--- config.mk ---
export PLATFORM = ihp-sg13g2
export DESIGN_NAME = sipo_deserializer
export DESIGN_NICKNAME = d
export VERILOG_FILES = /design/src/rtl/sipo_deserializer.sv
export SDC_FILE = /design/constraint.sdc
export NUM_CORES = 1
export LEC_CHECK = 0
export ABC_AREA = 1
export BUFFER_PORTS_ARGS = -buffer_cell sg13g2_buf_2
export CELL_PAD_IN_SITES_DETAIL_PLACEMENT = 0
export CELL_PAD_IN_SITES_GLOBAL_PLACEMENT = 1
export CORE_AREA = 24 24 87 90
export DETAILED_ROUTE_END_ITERATION = 6
export DIE_AREA = 0 0 111 114
export MAX_ROUTING_LAYER = Metal4
export PLACE_DENSITY = 0.61
export SKIP_LAST_GASP = 1
export SYNTH_ARGS = -nofsm -noshare
export SYNTH_HDL_FRONTEND = slang
export SYNTH_SLANG_ARGS = --single-unit
--- constraint.sdc ---
create_clock -name clk -period 1.01 [get_ports clk]
set_clock_uncertainty 0.05 [all_clocks]
set_input_delay 0.101 -clock clk [delete_from_list [all_inputs] [get_ports clk]]
set_output_delay 0.101 -clock clk [all_outputs]
set_load 0.02 [all_outputs]
--- src/rtl/sipo_deserializer.sv ---
// Serial-in parallel-out deserializer: assembles WIDTH-bit words from an s_en-qualified bit stream.
// Latency: the word is visible on p_out/p_valid the cycle after its last bit is sampled.
// Backpressure: one-word output buffer; a completed word arriving while full and not accepted is dropped and sets sticky overrun.
module sipo_deserializer #(
    parameter int WIDTH     = 4,
    parameter bit LSB_FIRST = 1'b1
) (
    input  logic             clk,
    input  logic             clear,
    input  logic             s_in,
    input  logic             s_en,
    input  logic             sync,
    output logic [WIDTH-1:0] p_out,
    output logic             p_valid,
    input  logic             p_ready,
    output logic             overrun,
    output logic             busy
);

    localparam int            CW   = (WIDTH > 1) ? $clog2(WIDTH) : 1;
    localparam logic [CW-1:0] LAST = CW'(WIDTH - 1);

    typedef enum logic {
        ST_EMPTY = 1'b0,
        ST_FULL  = 1'b1
    } buf_state_t;

    // Bit assembly state
    logic [WIDTH-1:0] sh_q, sh_d;
    logic [CW-1:0]    cnt_q, cnt_d;

    // Output buffer state
    buf_state_t       state_q, state_d;
    logic [WIDTH-1:0] pout_q, pout_d;
    logic             ovr_q, ovr_d;

    // Derived per-edge values
    logic [WIDTH-1:0] word_shifted;
    logic [CW-1:0]    cnt_eff;
    logic             word_done;

    // Shift register contents after sampling s_in; also the completed word when this is the last bit.
    // LSB-first mirrors the transmit shifter so a PISO stream reassembles to its original parallel word.
    always_comb begin
        word_shifted = sh_q;
        if (LSB_FIRST) begin
            word_shifted = {s_in, sh_q[WIDTH-1:1]};
        end else begin
            word_shifted = {sh_q[WIDTH-2:0], s_in};
        end
    end

    // A sync pulse forces this edge's bit to be bit 0 of a fresh word, so completion uses the realigned count.
    assign cnt_eff   = sync ? '0 : cnt_q;
    assign word_done = s_en && (cnt_eff == LAST);

    // Next-state for shift register and bit count; gaps in s_en simply hold both.
    always_comb begin
        sh_d  = sh_q;
        cnt_d = cnt_q;
        if (s_en) begin
            sh_d  = word_shifted;
            cnt_d = (cnt_eff == LAST) ? '0 : cnt_eff + CW'(1);
        end else if (sync) begin
            cnt_d = '0;
        end
    end

    // Output buffer next-state: load when empty, replace when consumed on the same edge, drop when blocked.
    always_comb begin
        state_d = state_q;
        pout_d  = pout_q;
        ovr_d   = ovr_q;
        case (state_q)
            ST_EMPTY: begin
                if (word_done) begin
                    state_d = ST_FULL;
                    pout_d  = word_shifted;
                end
            end
            ST_FULL: begin
                if (word_done) begin
                    if (p_ready) begin
                        pout_d = word_shifted;
                    end else begin
                        ovr_d = 1'b1;
                    end
                end else if (p_ready) begin
                    state_d = ST_EMPTY;
                end
            end
            default: begin
                state_d = ST_EMPTY;
            end
        endcase
    end

    // State registers; clear wins over every other input.
    always_ff @(posedge clk) begin
        if (clear) begin
            sh_q    <= '0;
            cnt_q   <= '0;
            state_q <= ST_EMPTY;
            pout_q  <= '0;
            ovr_q   <= 1'b0;
        end else begin
            sh_q    <= sh_d;
            cnt_q   <= cnt_d;
            state_q <= state_d;
            pout_q  <= pout_d;
            ovr_q   <= ovr_d;
        end
    end

    assign p_out   = pout_q;
    assign p_valid = (state_q == ST_FULL);
    assign overrun = ovr_q;
    assign busy    = (cnt_q != '0);

endmodule

--- ihp-sg13g2_excerpts/config.mk ---
# Some lines of ihp-sg13g2/config.mk
# The design's config.mk overrides what is set with ?=.
export DONT_USE_CELLS += \
sg13g2_lgcp_1 \
sg13g2_sighold \
sg13g2_slgcp_1 \
sg13g2_dfrbp_2
export IO_PLACER_V ?= Metal2
export IO_PLACER_H ?= Metal3
export CORE_MARGIN ?= 17.5
export PLACE_DENSITY ?= 0.65
export MIN_ROUTING_LAYER    ?= Metal2
export MAX_ROUTING_LAYER    ?= Metal5
--- ihp-sg13g2_excerpts/tech.lef ---
# Some lines of ihp-sg13g2/lef/sg13g2_tech.lef
LAYER Metal1
  TYPE ROUTING ;
  DIRECTION HORIZONTAL ;
  PITCH 0.42 ;
  WIDTH 0.16 ;
END Metal1
LAYER Metal2
  TYPE ROUTING ;
  DIRECTION VERTICAL ;
  PITCH 0.48 ;
  WIDTH 0.20 ;
END Metal2
LAYER Metal3
  TYPE ROUTING ;
  DIRECTION HORIZONTAL ;
  PITCH 0.42 ;
  WIDTH 0.20 ;
END Metal3
LAYER Metal4
  TYPE ROUTING ;
  DIRECTION VERTICAL ;
  PITCH 0.48 ;
  WIDTH 0.20 ;
END Metal4
LAYER Metal5
  TYPE ROUTING ;
  DIRECTION HORIZONTAL ;
  PITCH 0.42 ;
  WIDTH 0.20 ;
END Metal5
# Some lines of ihp-sg13g2/lef/sg13g2_stdcell.lef
SITE CoreSite
  CLASS CORE ;
  SIZE 0.48 BY 3.78 ;
END CoreSite
--- ihp-sg13g2_excerpts/setRC.tcl ---
# Some lines of ihp-sg13g2/setRC.tcl
# Resistance in kohm and capacitance in pF, per um of wire. Final timing uses extracted values instead.
set_layer_rc -layer Metal2 -resistance 2.53519E-03 -capacitance 1.69121E-04
set_layer_rc -layer Metal3 -resistance 1.54329E-03 -capacitance 1.82832E-04
set_layer_rc -layer Metal4 -resistance 6.31424E-04 -capacitance 1.66454E-04
set_layer_rc -layer Metal5 -resistance 6.84051E-04 -capacitance 8.57431E-05
set_wire_rc -signal -resistance 2.07259E-03 -capacitance 1.73072E-04
set_wire_rc -clock -resistance 2.48603E-03 -capacitance 1.44812E-04
--- ihp-sg13g2_excerpts/cells.lib ---
/* An excerpt, not the whole library; the values are those that the flow read. Cells: for some kinds
   of gate, the type with the most instances after synthesis of the first run. Some cells of the
   worst setup path after layout of the first run are included. Some of that path's arcs have their
   delay table, in full. Other cells, attributes and tables are omitted. */
/* ihp-sg13g2/lib/sg13g2_stdcell_typ_1p20V_25C.lib */
library (sg13g2_stdcell_typ_1p20V_25C) {
  delay_model : table_lookup;
  capacitive_load_unit (1,pf);
  leakage_power_unit : "1pW";
  time_unit : "1ns";
  voltage_unit : "1V";
  input_threshold_pct_fall : 50;
  input_threshold_pct_rise : 50;
  nom_temperature : 25;
  nom_voltage : 1.2;
  output_threshold_pct_fall : 50;
  output_threshold_pct_rise : 50;
  slew_lower_threshold_pct_fall : 20;
  slew_lower_threshold_pct_rise : 20;
  slew_upper_threshold_pct_fall : 80;
  slew_upper_threshold_pct_rise : 80;
  operating_conditions (sg13g2_stdcell_typ_1p20V_25C) {
    process : 1;
    temperature : 25;
    voltage : 1.2;
  }
  lu_table_template (TIMING_DELAY_7x7ds1) {
    variable_1 : input_net_transition;
    variable_2 : total_output_net_capacitance;
  }
  cell (sg13g2_a21oi_1) {
    area : 9.072;
    cell_leakage_power : 114.477;
    pin (Y) {
      direction : "output";
      function : "!((A1*A2)+B1)";
    }
    pin (A1) {
      direction : "input";
      capacitance : 0.00301392;
      rise_capacitance : 0.00298592;
      fall_capacitance : 0.00304192;
    }
    pin (A2) {
      direction : "input";
      capacitance : 0.00304949;
      rise_capacitance : 0.00309582;
      fall_capacitance : 0.00300316;
    }
    pin (B1) {
      direction : "input";
      capacitance : 0.00287829;
      rise_capacitance : 0.0029488;
      fall_capacitance : 0.00280779;
    }
  }
  cell (sg13g2_dfrbpq_1) {
    area : 48.9888;
    cell_leakage_power : 510.516;
    pin (Q) {
      direction : "output";
      function : "IQ";
      timing () {
        related_pin : "CLK";
        timing_sense : non_unate;
        timing_type : rising_edge;
        cell_rise (TIMING_DELAY_7x7ds1) {
          index_1 ("0.0186, 0.0966, 0.174, 0.3294, 0.6408, 1.263, 2.5074");
          index_2 ("0.001, 0.0234, 0.039, 0.0648, 0.108, 0.18, 0.3");
          values ( \
            "0.156312, 0.221556, 0.264872, 0.336742, 0.456284, 0.655461, 0.98727", \
            "0.193883, 0.259702, 0.303134, 0.374646, 0.494267, 0.693571, 1.02603", \
            "0.219552, 0.28525, 0.328671, 0.400172, 0.519756, 0.718981, 1.05283", \
            "0.258003, 0.323679, 0.367198, 0.438686, 0.558207, 0.75734, 1.0894", \
            "0.313349, 0.378983, 0.422406, 0.494019, 0.613563, 0.812697, 1.14462", \
            "0.389671, 0.455303, 0.498808, 0.570266, 0.689911, 0.889149, 1.22102", \
            "0.492522, 0.55849, 0.601935, 0.673454, 0.793027, 0.992345, 1.32417" \
          );
        }
      }
    }
    pin (CLK) {
      direction : "input";
      capacitance : 0.00276968;
      rise_capacitance : 0.00296935;
      fall_capacitance : 0.00253673;
    }
    pin (D) {
      direction : "input";
      capacitance : 0.00141962;
      rise_capacitance : 0.00140953;
      fall_capacitance : 0.00142972;
    }
    pin (RESET_B) {
      direction : "input";
      capacitance : 0.00508666;
      rise_capacitance : 0.00509659;
      fall_capacitance : 0.00507838;
    }
    ff (IQ,IQN) {
      clear : "RESET_B'";
      clocked_on : "CLK";
      next_state : "D";
    }
  }
  cell (sg13g2_inv_1) {
    area : 5.4432;
    cell_leakage_power : 63.0032;
    pin (Y) {
      direction : "output";
      function : "!(A)";
    }
    pin (A) {
      direction : "input";
      capacitance : 0.00286745;
      rise_capacitance : 0.0029192;
      fall_capacitance : 0.00281571;
    }
  }
  cell (sg13g2_nand2b_1) {
    area : 9.072;
    cell_leakage_power : 128.618;
    pin (Y) {
      direction : "output";
      function : "!(!A_N*B)";
    }
    pin (A_N) {
      direction : "input";
      capacitance : 0.00224218;
      rise_capacitance : 0.0022721;
      fall_capacitance : 0.00221226;
    }
    pin (B) {
      direction : "input";
      capacitance : 0.00302537;
      rise_capacitance : 0.00314371;
      fall_capacitance : 0.00290704;
    }
  }
  cell (sg13g2_nand3_1) {
    area : 9.072;
    pin (Y) {
      direction : "output";
      function : "!(A*B*C)";
      timing () {
        related_pin : "C";
        timing_sense : negative_unate;
        timing_type : combinational;
        cell_fall (TIMING_DELAY_7x7ds1) {
          index_1 ("0.0186, 0.0966, 0.174, 0.3294, 0.6408, 1.263, 2.5074");
          index_2 ("0.001, 0.0234, 0.039, 0.0648, 0.108, 0.18, 0.3");
          values ( \
            "0.0571511, 0.192513, 0.285443, 0.439264, 0.696317, 1.12471, 1.839", \
            "0.0828929, 0.223763, 0.317191, 0.471129, 0.728545, 1.15743, 1.87152", \
            "0.099889, 0.250183, 0.344842, 0.499122, 0.756678, 1.18554, 1.8998", \
            "0.123249, 0.295429, 0.395541, 0.55316, 0.811579, 1.24064, 1.95658", \
            "0.153729, 0.37037, 0.482429, 0.65214, 0.919915, 1.35218, 2.06685", \
            "0.191117, 0.4857, 0.621321, 0.817591, 1.11162, 1.56554, 2.29138", \
            "0.248953, 0.650458, 0.832689, 1.07665, 1.42319, 1.93123, 2.70611" \
          );
        }
      }
    }
    pin (A) {
      direction : "input";
      capacitance : 0.00287977;
      rise_capacitance : 0.00291574;
      fall_capacitance : 0.0028438;
    }
    pin (B) {
      direction : "input";
      capacitance : 0.00300949;
      rise_capacitance : 0.00311491;
      fall_capacitance : 0.00290407;
    }
    pin (C) {
      direction : "input";
      capacitance : 0.00297917;
      rise_capacitance : 0.00310025;
      fall_capacitance : 0.00285809;
    }
  }
  cell (sg13g2_nor2b_2) {
    area : 12.7008;
    pin (Y) {
      direction : "output";
      function : "!(A+!B_N)";
      timing () {
        related_pin : "A";
        timing_sense : negative_unate;
        timing_type : combinational;
        cell_rise (TIMING_DELAY_7x7ds1) {
          index_1 ("0.0186, 0.0966, 0.174, 0.3294, 0.6408, 1.263, 2.5074");
          index_2 ("0.001, 0.0468, 0.078, 0.1296, 0.216, 0.36, 0.6");
          values ( \
            "0.0307219, 0.166918, 0.257092, 0.405377, 0.653767, 1.06762, 1.75655", \
            "0.0513053, 0.202243, 0.292557, 0.441398, 0.690123, 1.10406, 1.79484", \
            "0.0617032, 0.235822, 0.327424, 0.476224, 0.724669, 1.13937, 1.82792", \
            "0.0761514, 0.293664, 0.394833, 0.548381, 0.797729, 1.21153, 1.90119", \
            "0.0947806, 0.380969, 0.505954, 0.681406, 0.944173, 1.36145, 2.05083", \
            "0.118572, 0.500238, 0.662401, 0.883606, 1.19224, 1.64553, 2.34493", \
            "0.148311, 0.654464, 0.874507, 1.16672, 1.56439, 2.11179, 2.89584" \
          );
        }
      }
    }
    pin (A) {
      direction : "input";
      capacitance : 0.00567165;
      rise_capacitance : 0.00582798;
      fall_capacitance : 0.00551533;
    }
    pin (B_N) {
      direction : "input";
      capacitance : 0.00268047;
      rise_capacitance : 0.00272502;
      fall_capacitance : 0.00263592;
    }
  }
}
# == Word-level counts from Yosys, hierarchy flattened ==
# Cells that the tools add are included.
# word_totals
elab_cells,27
ff_bits,12
output_inout_bits,7
# classes
n_bitwise,2
reduce_logical,4
muxes,11
n_addsub,1
n_eq_ne,4
# op_table
operator,n
4-bit two-way mux,3
4-bit one-hot mux with 2 select lines,1
2-bit two-way mux,3
3-bit AND reduction,2
2-bit inequality test (second input constant),2
1-bit two-way mux,3
2-bit by 1-bit adder with 2-bit output (second input constant),1
2-bit equality test (second input constant),1
2-bit by 1-bit inequality test with 1-bit output (second input constant),1
1-bit NOT,2
1-bit one-hot mux with 2 select lines,1
2-bit nonzero test,1
1-bit logical AND,1

# == Logic depth before layout (Yosys ltp) ==
# Gate-level depths: netlist of the first run.
# depth
depth_word,5
ltp_mapped,7

# == Worst setup path after synthesis of the first run ==
# OpenSTA, ideal clock, no wires.
# synth_path
path_kind,register to register
from,reg cnt_q[0]
to,"reg pout_q[0], in the netlist p_out[0]"
period_less_slack_ns,0.785
setup_time_ns,0.120
stages_incl_launch_ff,6
arrival_ns,0.615
n_path_buf,0
setup_slack_ns,0.225
cell_sequence,dfrbpq_1 -> nand3_1 -> nor2b_2 -> nand2_2 -> nand2b_1 -> nor2b_1
# synth_between
elab_chain_len,5
elab_cells_between_ends,6
# synth_rtl
element,line,source
from (decl),30,"logic [CW-1:0] cnt_q, cnt_d;"
from (signal assigned),108,cnt_q <= cnt_d;
2-bit two-way mux (*),--,
2-bit equality test (*),55,assign word_done = s_en && (cnt_eff == LAST);
1-bit logical AND (*),55,
2-bit inequality test (no line) / 2-bit by 1-bit inequality test with 1-bit output (equally long branches),--,
3-bit AND reduction (no line) (*),--,
to (signal assigned),110,pout_q <= pout_d;
to (decl),34,"logic [WIDTH-1:0] pout_q, pout_d;"
# Mark *: on every way between the ends. The rest lies on a longest branch, timed or not.
# A chain may end at the register's enable or synchronous reset.

# == Worst setup path after layout of the first run ==
# layout_path
from,reg cnt_q[0]
to,"reg pout_q[2], in the netlist p_out[2]"
# The elaborated chain is that of the path after synthesis.

# == Use of the excerpt's cells after synthesis of the first run ==
# synth_cells_by_type
lib_cell,n,area_um2
dfrbpq_1,11,538.9
inv_1,8,43.5
a21oi_1,6,54.4
nand2b_1,6,54.4
nand3_1,5,45.4
nor2b_2,1,12.7
types not in the excerpt (8),19,157.9
all cells,56,907.2

# == Cell delays on the worst setup path of the routed design of the first run ==
# Extracted parasitics: loads include the wires, and delays are computed at the effective capacitance, not at the whole load.
# layout_launch
path_kind,register to register
launch_clk_at_ns,0.1641
# layout_path_arcs
lib_cell,arc,edge_in_out,wire_delay_in_ns,input_slew_ns,load_cap_pF,cell_delay_ns,t_out_ns
dfrbpq_1,CLK -> Q,rise -> rise,0.0000,0.0677,0.0118,0.2115,0.3756
nand3_1,C -> Y,rise -> fall,0.0001,0.0569,0.0097,0.1235,0.4992
nor2b_2,A -> Y,fall -> rise,0.0001,0.1042,0.0228,0.1251,0.6244
nand2_2,A -> Y,rise -> fall,0.0002,0.1182,0.0187,0.1014,0.7260
nand2b_1,B -> Y,fall -> rise,0.0002,0.0802,0.0033,0.0548,0.7810
nor2b_1,B_N -> Y,rise -> rise,0.0000,0.0399,0.0035,0.0957,0.8767
# layout_capture
arrival_ns,0.8767
t_required_ns,1.0028
setup_slack_ns,0.1261

==> results of run 1 <==
area by class of cell:
type | instances | area share
Clock buffer | 3 | 0.0238
Tie cell | 11 | 0.0698
Sequential cell | 11 | 0.471
Inverter | 9 | 0.0444
Clock inverter | 1 | 0.00476
Timing Repair Buffer | 15 | 0.114
Multi-Input combinational cell | 35 | 0.271
stage by stage:
stage          setup slack [ns]  cell area (µm²)  hold slack, ns   util  cells
3_5_place_dp              0.106             1090           0.209  0.286     78
4_1_cts                  0.0945             1120          0.0172  0.295     82
5_1_grt                  0.0113             1140          0.0181  0.301     85
6_report                  0.126             1140          0.0285  0.301     85
3_3_place_gp              0.123             1090           0.207  0.286     78
2_1_floorplan             0.225              980           0.104      -     66
timing repair:
item                       in CTS  in global routing
hold endpoints to repair        0                  0
setup endpoints to repair       0                  2
setup buffers                   0                  3
cells by family (layout without fill, tap and decap cells):
| kind of cell | count (synthesis) | in the layout |
|---|---|---|
| compound gates | 9 | 9 |
| other cells | 1 | 11 |
| buf+inv | 9 | 28 |
| simple gates | 26 | 26 |
| flops | 11 | 11 |
critical path: cells and delay by family, from the launching register on:
kind | cells | cell delay [ns]
DFF | 1 | 0.21
and+or+nand+nor | 5 | 0.50
cells in the final DEF (no fill, tap or decap):
| cell | count |
|---|---|
| inv_2 | 1 |
| dfrbpq_1 | 11 |
| nor3_1 | 2 |
| nand2b_1 | 6 |
| nand3_1 | 5 |
| tiehi | 11 |
| a21oi_1 | 6 |
| nand2_1 | 4 |
| nor2_1 | 3 |
| inv_1 | 9 |
| o21ai_1 | 3 |
| nor2b_2 | 1 |
| nand2_2 | 1 |
| buf_2 | 15 |
| buf_1 | 3 |
| nor2b_1 | 4 |
power by group through the flow:
stage               clock network, mW  registers (mW)  logic, mW
finish                          0.154           0.601     0.0406
floorplan                           0           0.611     0.0232
global placement                    0           0.612     0.0402
detailed placement                  0           0.612     0.0404
CTS                             0.166           0.600     0.0405
global route                    0.188           0.598     0.0471
flip-flops by register name, summed over array words and instances (netlist names):
| signal | flops |
|---|---|
| p_valid | 1 |
| cnt_q | 2 |
| overrun | 1 |
| sh_q | 3 |
| p_out | 4 |
worst max-delay path by stage:
stage	endpoint	slack (ns)	from
after floorplan	p_out[0]	0.22	cnt_q[0]
after global placement	p_out[3]	0.12	s_en
after detailed placement	p_out[2]	0.11	s_en
after CTS	p_out[2]	0.09	cnt_q[0]
after global routing	p_out[0]	0.01	cnt_q[0]
final	p_out[2]	0.13	cnt_q[0]
layer usage:
metal   vias up  GRT usage  wire length [µm]
Metal1      232          -                 -
Metal2      156     0.0459               829
Metal3        2     0.0352               732
Metal4        0          0                 2
Metal5        -          -                 0
==> metrics.txt, run 1 <==
CTS tree=done; Starting Density=0.239; post-layout min period=approximately 0.9 ns; crit end category=register; Worst EP arrival=0.88 ns; Synth top area share=0.594; Hold Crit Class=in2reg; post-synth top area cell=dfrbpq_1; post-synth cell types=14; Synth top cells by count=dfrbpq_1, inv_1, a21oi_1, nand2b_1, nand3_1; Lkg Pwr=168 nW; Hold EP=overrun; synthesis-to-finish area growth=26.0%; RD Place Congestion=0.607; CTS root buf=buf_2; RSZ-0062 raised after global routing=no; Gate power share=0.051; Fmax achieved=1.13 GHz; later-pin clock latency in the skew report=between 0.15 and 0.2 ns; maximum VDD drop=0.00423 V; hold_buf cts=0; row cnt=16; Multi-input gate area=~310 µm²; register area share after synthesis=0.594; syn_area_per_cell=16.2 µm²; Cells after Synth=56; maxcap violations=0; fill count=270; CP max FO=6; max-fanout violation count=0; sequence of cells on the critical path=nand3_1, nor2b_2, nand2_2, nand2b_1, nor2b_1; predominant post-synthesis flop cell=dfrbpq_1; setup TNS=0 ns; die width=roughly 110 µm; flops & latches, synth=11; r2r setup slk=0.13 ns; fraction of the cycle the final worst path needs=0.875; diode count=0; H-tree depth=1; # resized after CTS=0; DR pass1 iterations=2; largest net degree at the start of global routing=9; Area contributors post-synth=dfrbpq_1, a21oi_1, nand2b_1; Clock transition at path regs=0.07 ns; Compound-Gate Fraction of Synth Area=0.0900; outcome=complete, no violations; all-layer global routing usage=0.0279; vias per cell=4.59; clock share of power=0.193; Net Sw Frac=0.151; final wirelength=about 1600 µm; worst-margin pin slew=0.201 ns; Power, Total=approximately 0.79 mW; hold_sp=clear; Final setup viols=0; Worst R2R Start=cnt_q[0]; hold violation total from the final report=0; post-synthesis simple-gate area fraction=0.252; share of layout cells above drive strength 1=0.212; FF/Latch Area=539 µm²; slowest stage delay, CP=0.21 ns; normalized max-slew margin=0.920; sequential power share=0.756; total internal power=roughly 0.68 mW; grt ovf=0; first-pass GRT wire length=2580 µm; tap cells=0; cell count of the worst reg-to-reg path=5; number of antenna violations at the first check in global routing=0; final number of max-transition violations=0; Crit Path Class=reg2reg; Final #Nets=92; xor and xnor area share after synthesis=0; DP HPWL=1240 µm; Port Buf Inserts=12; Initial DRC Count=30; Sw Pwr=0.120 mW; mapped cell area=about 900 µm²; Routed Antenna Nets=0; WL/cell=18.4 µm; CTS buffer count=3; Die H=approximately 110 µm; # IOs=13; P per Cell Area=695 mW/mm²; Req. time, crit path=1.00 ns; die footprint=0.0127 mm²; main combinational cell family by area after synthesis=simple AND/OR/NAND/NOR gates; Via Count=slightly below 400; DRC Markers=0; vias in the first global route=428; Slowest cell on crit path=dfrbpq_1; most frequent cell after synthesis=dfrbpq_1; # clock sinks=11; buffer depth of the longest clock path=2; reg-to-reg critical path endpoint=p_out[2]; startpoint types=register; Placeable Area=0.00380 mm²; Ys Warns=1; post-synthesis mux area share=0; worst hold stages=2
Power figures use the tool's default switching activity.
==> run 2: changes to the inputs <==
- clock period: 1.01 -> 0.9 ns (I/O delays scaled with it)
==> run 2 against run 1 <==
Register-to-register slack got worse by 0.07 ns. First-iteration DRC count fell by 20%. Clock power is 12% higher. Critical path type unchanged. Die area did not move. Wire length is 3.5% lower. Largest cell class unchanged. Critical path depth is 1 higher. Combinational power up 18%. Global-route usage decreased by 0.10 points.
==> metrics.txt, run 2 (same netlist as run 1, synthesis figures left out) <==
hold violation total from the final report=0 (unchanged); Routed Antenna Nets=0 (unchanged); Placeable Area=0.00380 mm² (unchanged); Worst EP arrival=0.85 ns (-0.03 ns); Starting Density=0.239 (unchanged); Via Count=400 (+2.6%); Power, Total=0.895 mW (+13%); Final setup viols=0 (unchanged); vias in the first global route=441 (+3.0%); maxcap violations=0 (unchanged); Fmax achieved=1.19 GHz (+4.9%); fin area=0.00117 mm² (+2.1%); CTS buffer count=3 (unchanged); Clock transition at path regs=0.07 ns (about the same); commonest non-fill, non-tap cell in the layout=buf_2; crit end category=register; startpoint types=register; setup TNS=0 ns (unchanged); die width=111 µm (unchanged); largest net degree at the start of global routing=8 (-1); number of antenna violations at the first check in global routing=0 (unchanged); diode count=0 (unchanged); RD Place Congestion=0.601 (-1.0%); RSZ-0062 raised after global routing=yes; Initial DRC Count=24 (-20%); maximum VDD drop=0.00442 V (+4.6%); Port Buf Inserts=12 (unchanged); worst-margin pin slew=0.182 ns (-0.0184 ns); max-fanout violation count=0 (unchanged); Die H=114 µm (unchanged); Hold Crit Class=in2reg; placed instance area=0.00110 mm² (+0.67%); # clock sinks=11 (unchanged); tap cells=0 (unchanged); Final #Nets=95 (+3.3%); final wirelength=1510 µm (-3.5%); later-pin clock latency in the skew report=0.17 ns (about the same); all-layer global routing usage=0.0269 (-0.00103); Req. time, crit path=0.91 ns (-0.09 ns); cell count of the worst reg-to-reg path=6 (+1); share of layout cells above drive strength 1=0.216 (+0.00414); synthesis-to-finish area growth=28.6%; hold_buf cts=0 (unchanged); vias per cell=4.55 (-0.93%); Top cell by count, worst path=nand3_1; H-tree depth=1 (unchanged); DRC Markers=0 (unchanged); sequence of cells on the critical path=nand3_1, nor2b_2, buf_1, nand3_1, nand2_1, nor2b_1; CTS root buf=buf_2; DR pass1 iterations=4 (+2); commonest non-fill, non-tap cells in the layout=buf_2, tiehi, dfrbpq_1; CP max FO=6 (unchanged); first-pass GRT wire length=2500 µm (-3.3%); outcome=complete, no violations; Lkg Pwr=166 nW (-0.93%); normalized max-slew margin=0.927 (+0.00735); row cnt=16 (unchanged); post-layout min period=0.843 ns (-0.0411 ns); slowest stage delay, CP=0.20 ns (about the same); DP HPWL=1200 µm (-2.9%); WL/cell=17.2 µm (-6.7%); CTS tree=done; # IOs=13 (unchanged); worst hold stages=2 (unchanged); Crit Path Class=reg2reg; max reg flops=4 (unchanged); P per Cell Area=768 mW/mm² (+10%); die footprint=0.0127 mm² (unchanged); Slowest cell on crit path=dfrbpq_2; grt ovf=0 (unchanged); final number of max-transition violations=0 (unchanged); buffer depth of the longest clock path=2 (unchanged); fraction of the cycle the final worst path needs=0.936 (+0.0613)
run 2: cell types whose count changed in the layout (fill, tap and decap cells not counted):
cell,previous run,this run
buf_1,3,6
dfrbpq_2,0,1
dfrbpq_1,11,10
run 2: worst paths after layout:
path / from / slack, ns / to
hold / removal: clear / 0.01 / overrun
setup / recovery: cnt_q[0] / 0.06 / p_out[2]
hold reg to reg: sh_q[2] / 0.27 / sh_q[1]
setup reg to reg: cnt_q[0] / 0.06 / p_out[2]
run 2: area by class of cell:
type,count,area [µm²]
clock buffer,3,27.2
clock inverter,1,5.44
fill,274,2640
inverter,9,50.8
multi-input combinational,35,310
sequential,11,541
tie,11,79.8
timing repair buffer,18,152
run 2: critical path, delay by kind of cell (launching register included):
kind          cells  cell delay, ns
buf+inv           1            0.10
flops             1            0.20
simple gates      5            0.38
run 2: per-layer routing:
metal | global-route usage | wire (µm) | vias to the layer above
Metal5 | - | 0 | -
Metal4 | 0 | 7 | 0
Metal3 | 0.0355 | 713 | 2
Metal2 | 0.0420 | 789 | 161
Metal1 | - | - | 237
run 2: metrics by stage:
| stage | std cells | setup WS [ns] | hold slack, ns | util |
|---|---|---|---|---|
| 6_report | 88 | 0.0572 | 0.0141 | 0.307 |
| 5_1_grt | 88 | -0.0505 | 0.00660 | 0.307 |
| 4_1_cts | 86 | 0.0153 | 0.00630 | 0.302 |
| 3_5_place_dp | 79 | 0.0192 | 0.197 | 0.288 |
| 3_3_place_gp | 79 | 0.0371 | 0.195 | 0.288 |
| 2_1_floorplan | 66 | 0.115 | 0.0927 | - |
run 2: timing repair:
| item | 4_1_cts | 5_1_grt |
|---|---|---|
| hold endpoints to repair | 0 | 0 |
| setup buffers | 3 | 2 |
| gates resized for setup | 0 | 1 |
| pin swaps | 0 | 1 |
| cloned | 0 | 0 |
| endpoints found under the setup margin | 4 | 5 |
run 2: power by group:
group / switching (mW) / total [mW] / internal [mW]
sequential: 0.00373 / 0.675 / 0.671
clock: 0.102 / 0.173 / 0.0700
combinational: 0.0282 / 0.0480 / 0.0198
total: 0.134 / 0.895 / 0.761
==> run 3: changes to the inputs <==
- ABC_AREA: 1 -> not set
- PLACE_DENSITY: 0.61 -> 0.62
==> run 3 against run 2 <==
Synthesized area is 4.4% higher. Clock power decreased by 5%. Power shrank 1.2%. Setup slack gained 0.00070 ns. Global-route usage shrank 0.17 points. Design area decreased by 0.16%. Combinational power increased by 5.6%. Register-to-register slack about the same. Core utilization is essentially flat. Critical endpoint is now p_out[3].
==> metrics.txt, run 3 <==
outcome=complete, no violations; RSZ-0062 raised after global routing=no; fraction of the cycle the final worst path needs=0.936 (about the same); share of layout cells above drive strength 1=0.256 (+0.0405); Post-Place Cells=74 (-6.3%); sequence of cells on the critical path=and2_2, and3_2, mux2_1; Ys Warns=1 (unchanged); diode count=0 (unchanged); most frequent cell after synthesis=dfrbpq_1; Final #Nets=85 (-11%); Crit Path Class=reg2reg; Initial DRC Count=8 (-67%); vias in the first global route=378 (-14%); crit path launch=cnt_q[0]; total internal power=0.762 mW (+0.11%); grt ovf=0 (unchanged); sequential power share=0.758 (+0.004); Port Buf Inserts=12 (unchanged); post-synth cell types=18 (+4); Synth top area share=0.569 (-0.0250); Area contributors post-synth=dfrbpq_1, nor2b_1, mux2_1; post-layout min period=0.842 ns (-0.000697 ns); Post-CTS Setup Inserts=0 (-3); clock share of power=0.185 (-0.008); CP Buf/Inv Count=0 (-1); final wirelength=1440 µm (-4.6%); row cnt=16 (unchanged); later-pin clock latency in the skew report=0.16 ns (about the same); post-synth top area cell=dfrbpq_1; Non-Filler Instances=78 (-11%); slowest stage delay, CP=0.20 ns (about the same); fill count=270 (-1.5%); first-pass GRT wire length=2330 µm (-6.6%); syn_area_per_cell=18.6 µm² (+15%); all-layer global routing usage=0.0252 (-0.00172); Clock transition at path regs=0.06 ns (about the same); maximum VDD drop=0.00410 V (-7.3%); Gate power share=0.057 (+0.003); Req. time, crit path=0.90 ns (about the same); startpoint types=register; maxcap violations=0 (unchanged); RD Place Congestion=0.605 (+0.58%); Die H=114 µm (unchanged); tap cells=0 (unchanged); Lkg Pwr=166 nW (about the same); die width=111 µm (unchanged); H-tree depth=1 (unchanged); CTS tree=done; # clock sinks=11 (unchanged); Synth top cells by count=dfrbpq_1, nor2b_1, a21oi_1; DP HPWL=1220 µm (+1.0%); CTS buffer count=3 (unchanged); Fmax achieved=1.19 GHz (about the same); Power, Total=0.885 mW (-1.2%); setup TNS=0 ns (unchanged); Crit path max-delay family=simple AND/OR/NAND/NOR gates; DR pass1 iterations=3 (-1); die footprint=0.0127 mm² (unchanged); r2r setup slk=0.06 ns (about the same); normalized max-slew margin=0.952 (+0.0243); Worst EP arrival=0.84 ns (about the same); hold_ws=0.0166 ns (+0.00253 ns); placed instance area=0.00113 mm² (+3.1%); hold violation total from the final report=0 (unchanged); worst hold stages=2 (unchanged); mapped cell area=947 µm² (+4.4%); CTS root buf=buf_2; Placeable Area=0.00380 mm² (unchanged); Sw Pwr=0.123 mW (-8.4%); CP max FO=4 (-2); fin area=0.00116 mm² (-0.16%); Hold Crit Class=in2reg; Routed Antenna Nets=0 (unchanged); worst-margin pin slew=0.121 ns (-0.0608 ns); commonest non-fill, non-tap cells in the layout=buf_2, tiehi, nor2b_1, dfrbpq_1, a21oi_1; P per Cell Area=760 mW/mm² (-1.0%); max-fanout violation count=0 (unchanged); max reg flops=4 (unchanged); CP Depth=3 (-3); Net Sw Frac=0.139 (-0.0109); register area share after synthesis=0.569 (-0.0250); flops & latches, synth=11 (unchanged); Via Count=347 (-13%); WL/cell=18.5 µm (+7.7%); vias per cell=4.45 (-2.1%); Slowest cell on crit path=dfrbpq_1; Cells after Synth=51 (-8.9%); CP endpoint=p_out[3]; buffer depth of the longest clock path=2 (unchanged); largest net degree at the start of global routing=8 (unchanged); Worst R2R Start=cnt_q[0]; commonest non-fill, non-tap cell in the layout=buf_2; # IOs=13 (unchanged); reg-to-reg critical path endpoint=p_out[3]; cell count of the worst reg-to-reg path=3 (-3); crit end category=register; Starting Density=0.249 (+0.0105); Final setup viols=0 (unchanged); predominant post-synthesis flop cell=dfrbpq_1; synthesis-to-finish area growth=23.0%; number of antenna violations at the first check in global routing=0 (unchanged); final number of max-transition violations=0 (unchanged); DRC Markers=0 (unchanged)
[run 3: worst min-delay path by stage]
stage | endpoint | startpoint
2_1_floorplan | cnt_q[1] | sync
3_3_place_gp | cnt_q[1] | sync
3_5_place_dp | cnt_q[1] | sync
4_1_cts | cnt_q[1] | sync
5_1_grt | cnt_q[1] | sync
6_report | cnt_q[1] | sync
[run 3: repair_timing]
action / in CTS / in global routing
endpoints found under the setup margin: 0 / 4
gates resized for setup: 0 / 2
hold buffers: 0 / 0
[run 3: cells by family (layout without fill, tap and decap cells)]
family                    Yosys count  count (layout)  share of synthesized area
DFF                                11              11                      0.569
buffers and inverters               3              20                     0.0287
other                               1              11                    0.00766
muxes                               4               4                     0.0766
xor gates and xnor gates            2               2                     0.0307
AOI/OAI and AO/OA                   5               5                     0.0479
and+or+nand+nor                    25              25                      0.239
[run 3: metal layers]
| layer | vias up | track usage | wire length [µm] |
|---|---|---|---|
| Metal5 | - | - | 0 |
| Metal4 | 0 | 0 | 0 |
| Metal3 | 0 | 0.0310 | 632 |
| Metal2 | 133 | 0.0424 | 809 |
| Metal1 | 214 | - | - |
[run 3: layout make-up]
type                       instances  area, µm²  area share
multi-input combinational         36        374       0.321
timing repair buffer              15        132       0.114
tie                               11       79.8      0.0685
clock buffer                       3       27.2      0.0234
clock inverter                     1       5.44     0.00467
inverter                           1       5.44     0.00467
sequential                        11        541       0.464
[run 3: per-stage QoR]
step / setup WS (ns) / utilization
final: 0.0579 / 0.306
after global placement: 0.0478 / 0.297
after CTS: 0.00482 / 0.306
after floorplan: 0.0656 / -
after global routing: 0.0189 / 0.306
after detailed placement: 0.0317 / 0.297
[run 3: power by group through the flow]
stage / sequential, mW / clock, mW / combinational (mW)
final: 0.671 / 0.164 / 0.0507
after global routing: 0.669 / 0.193 / 0.0570
after CTS: 0.669 / 0.173 / 0.0514
after detailed placement: 0.682 / 0 / 0.0512
after global placement: 0.682 / 0 / 0.0510
after floorplan: 0.681 / 0 / 0.0300
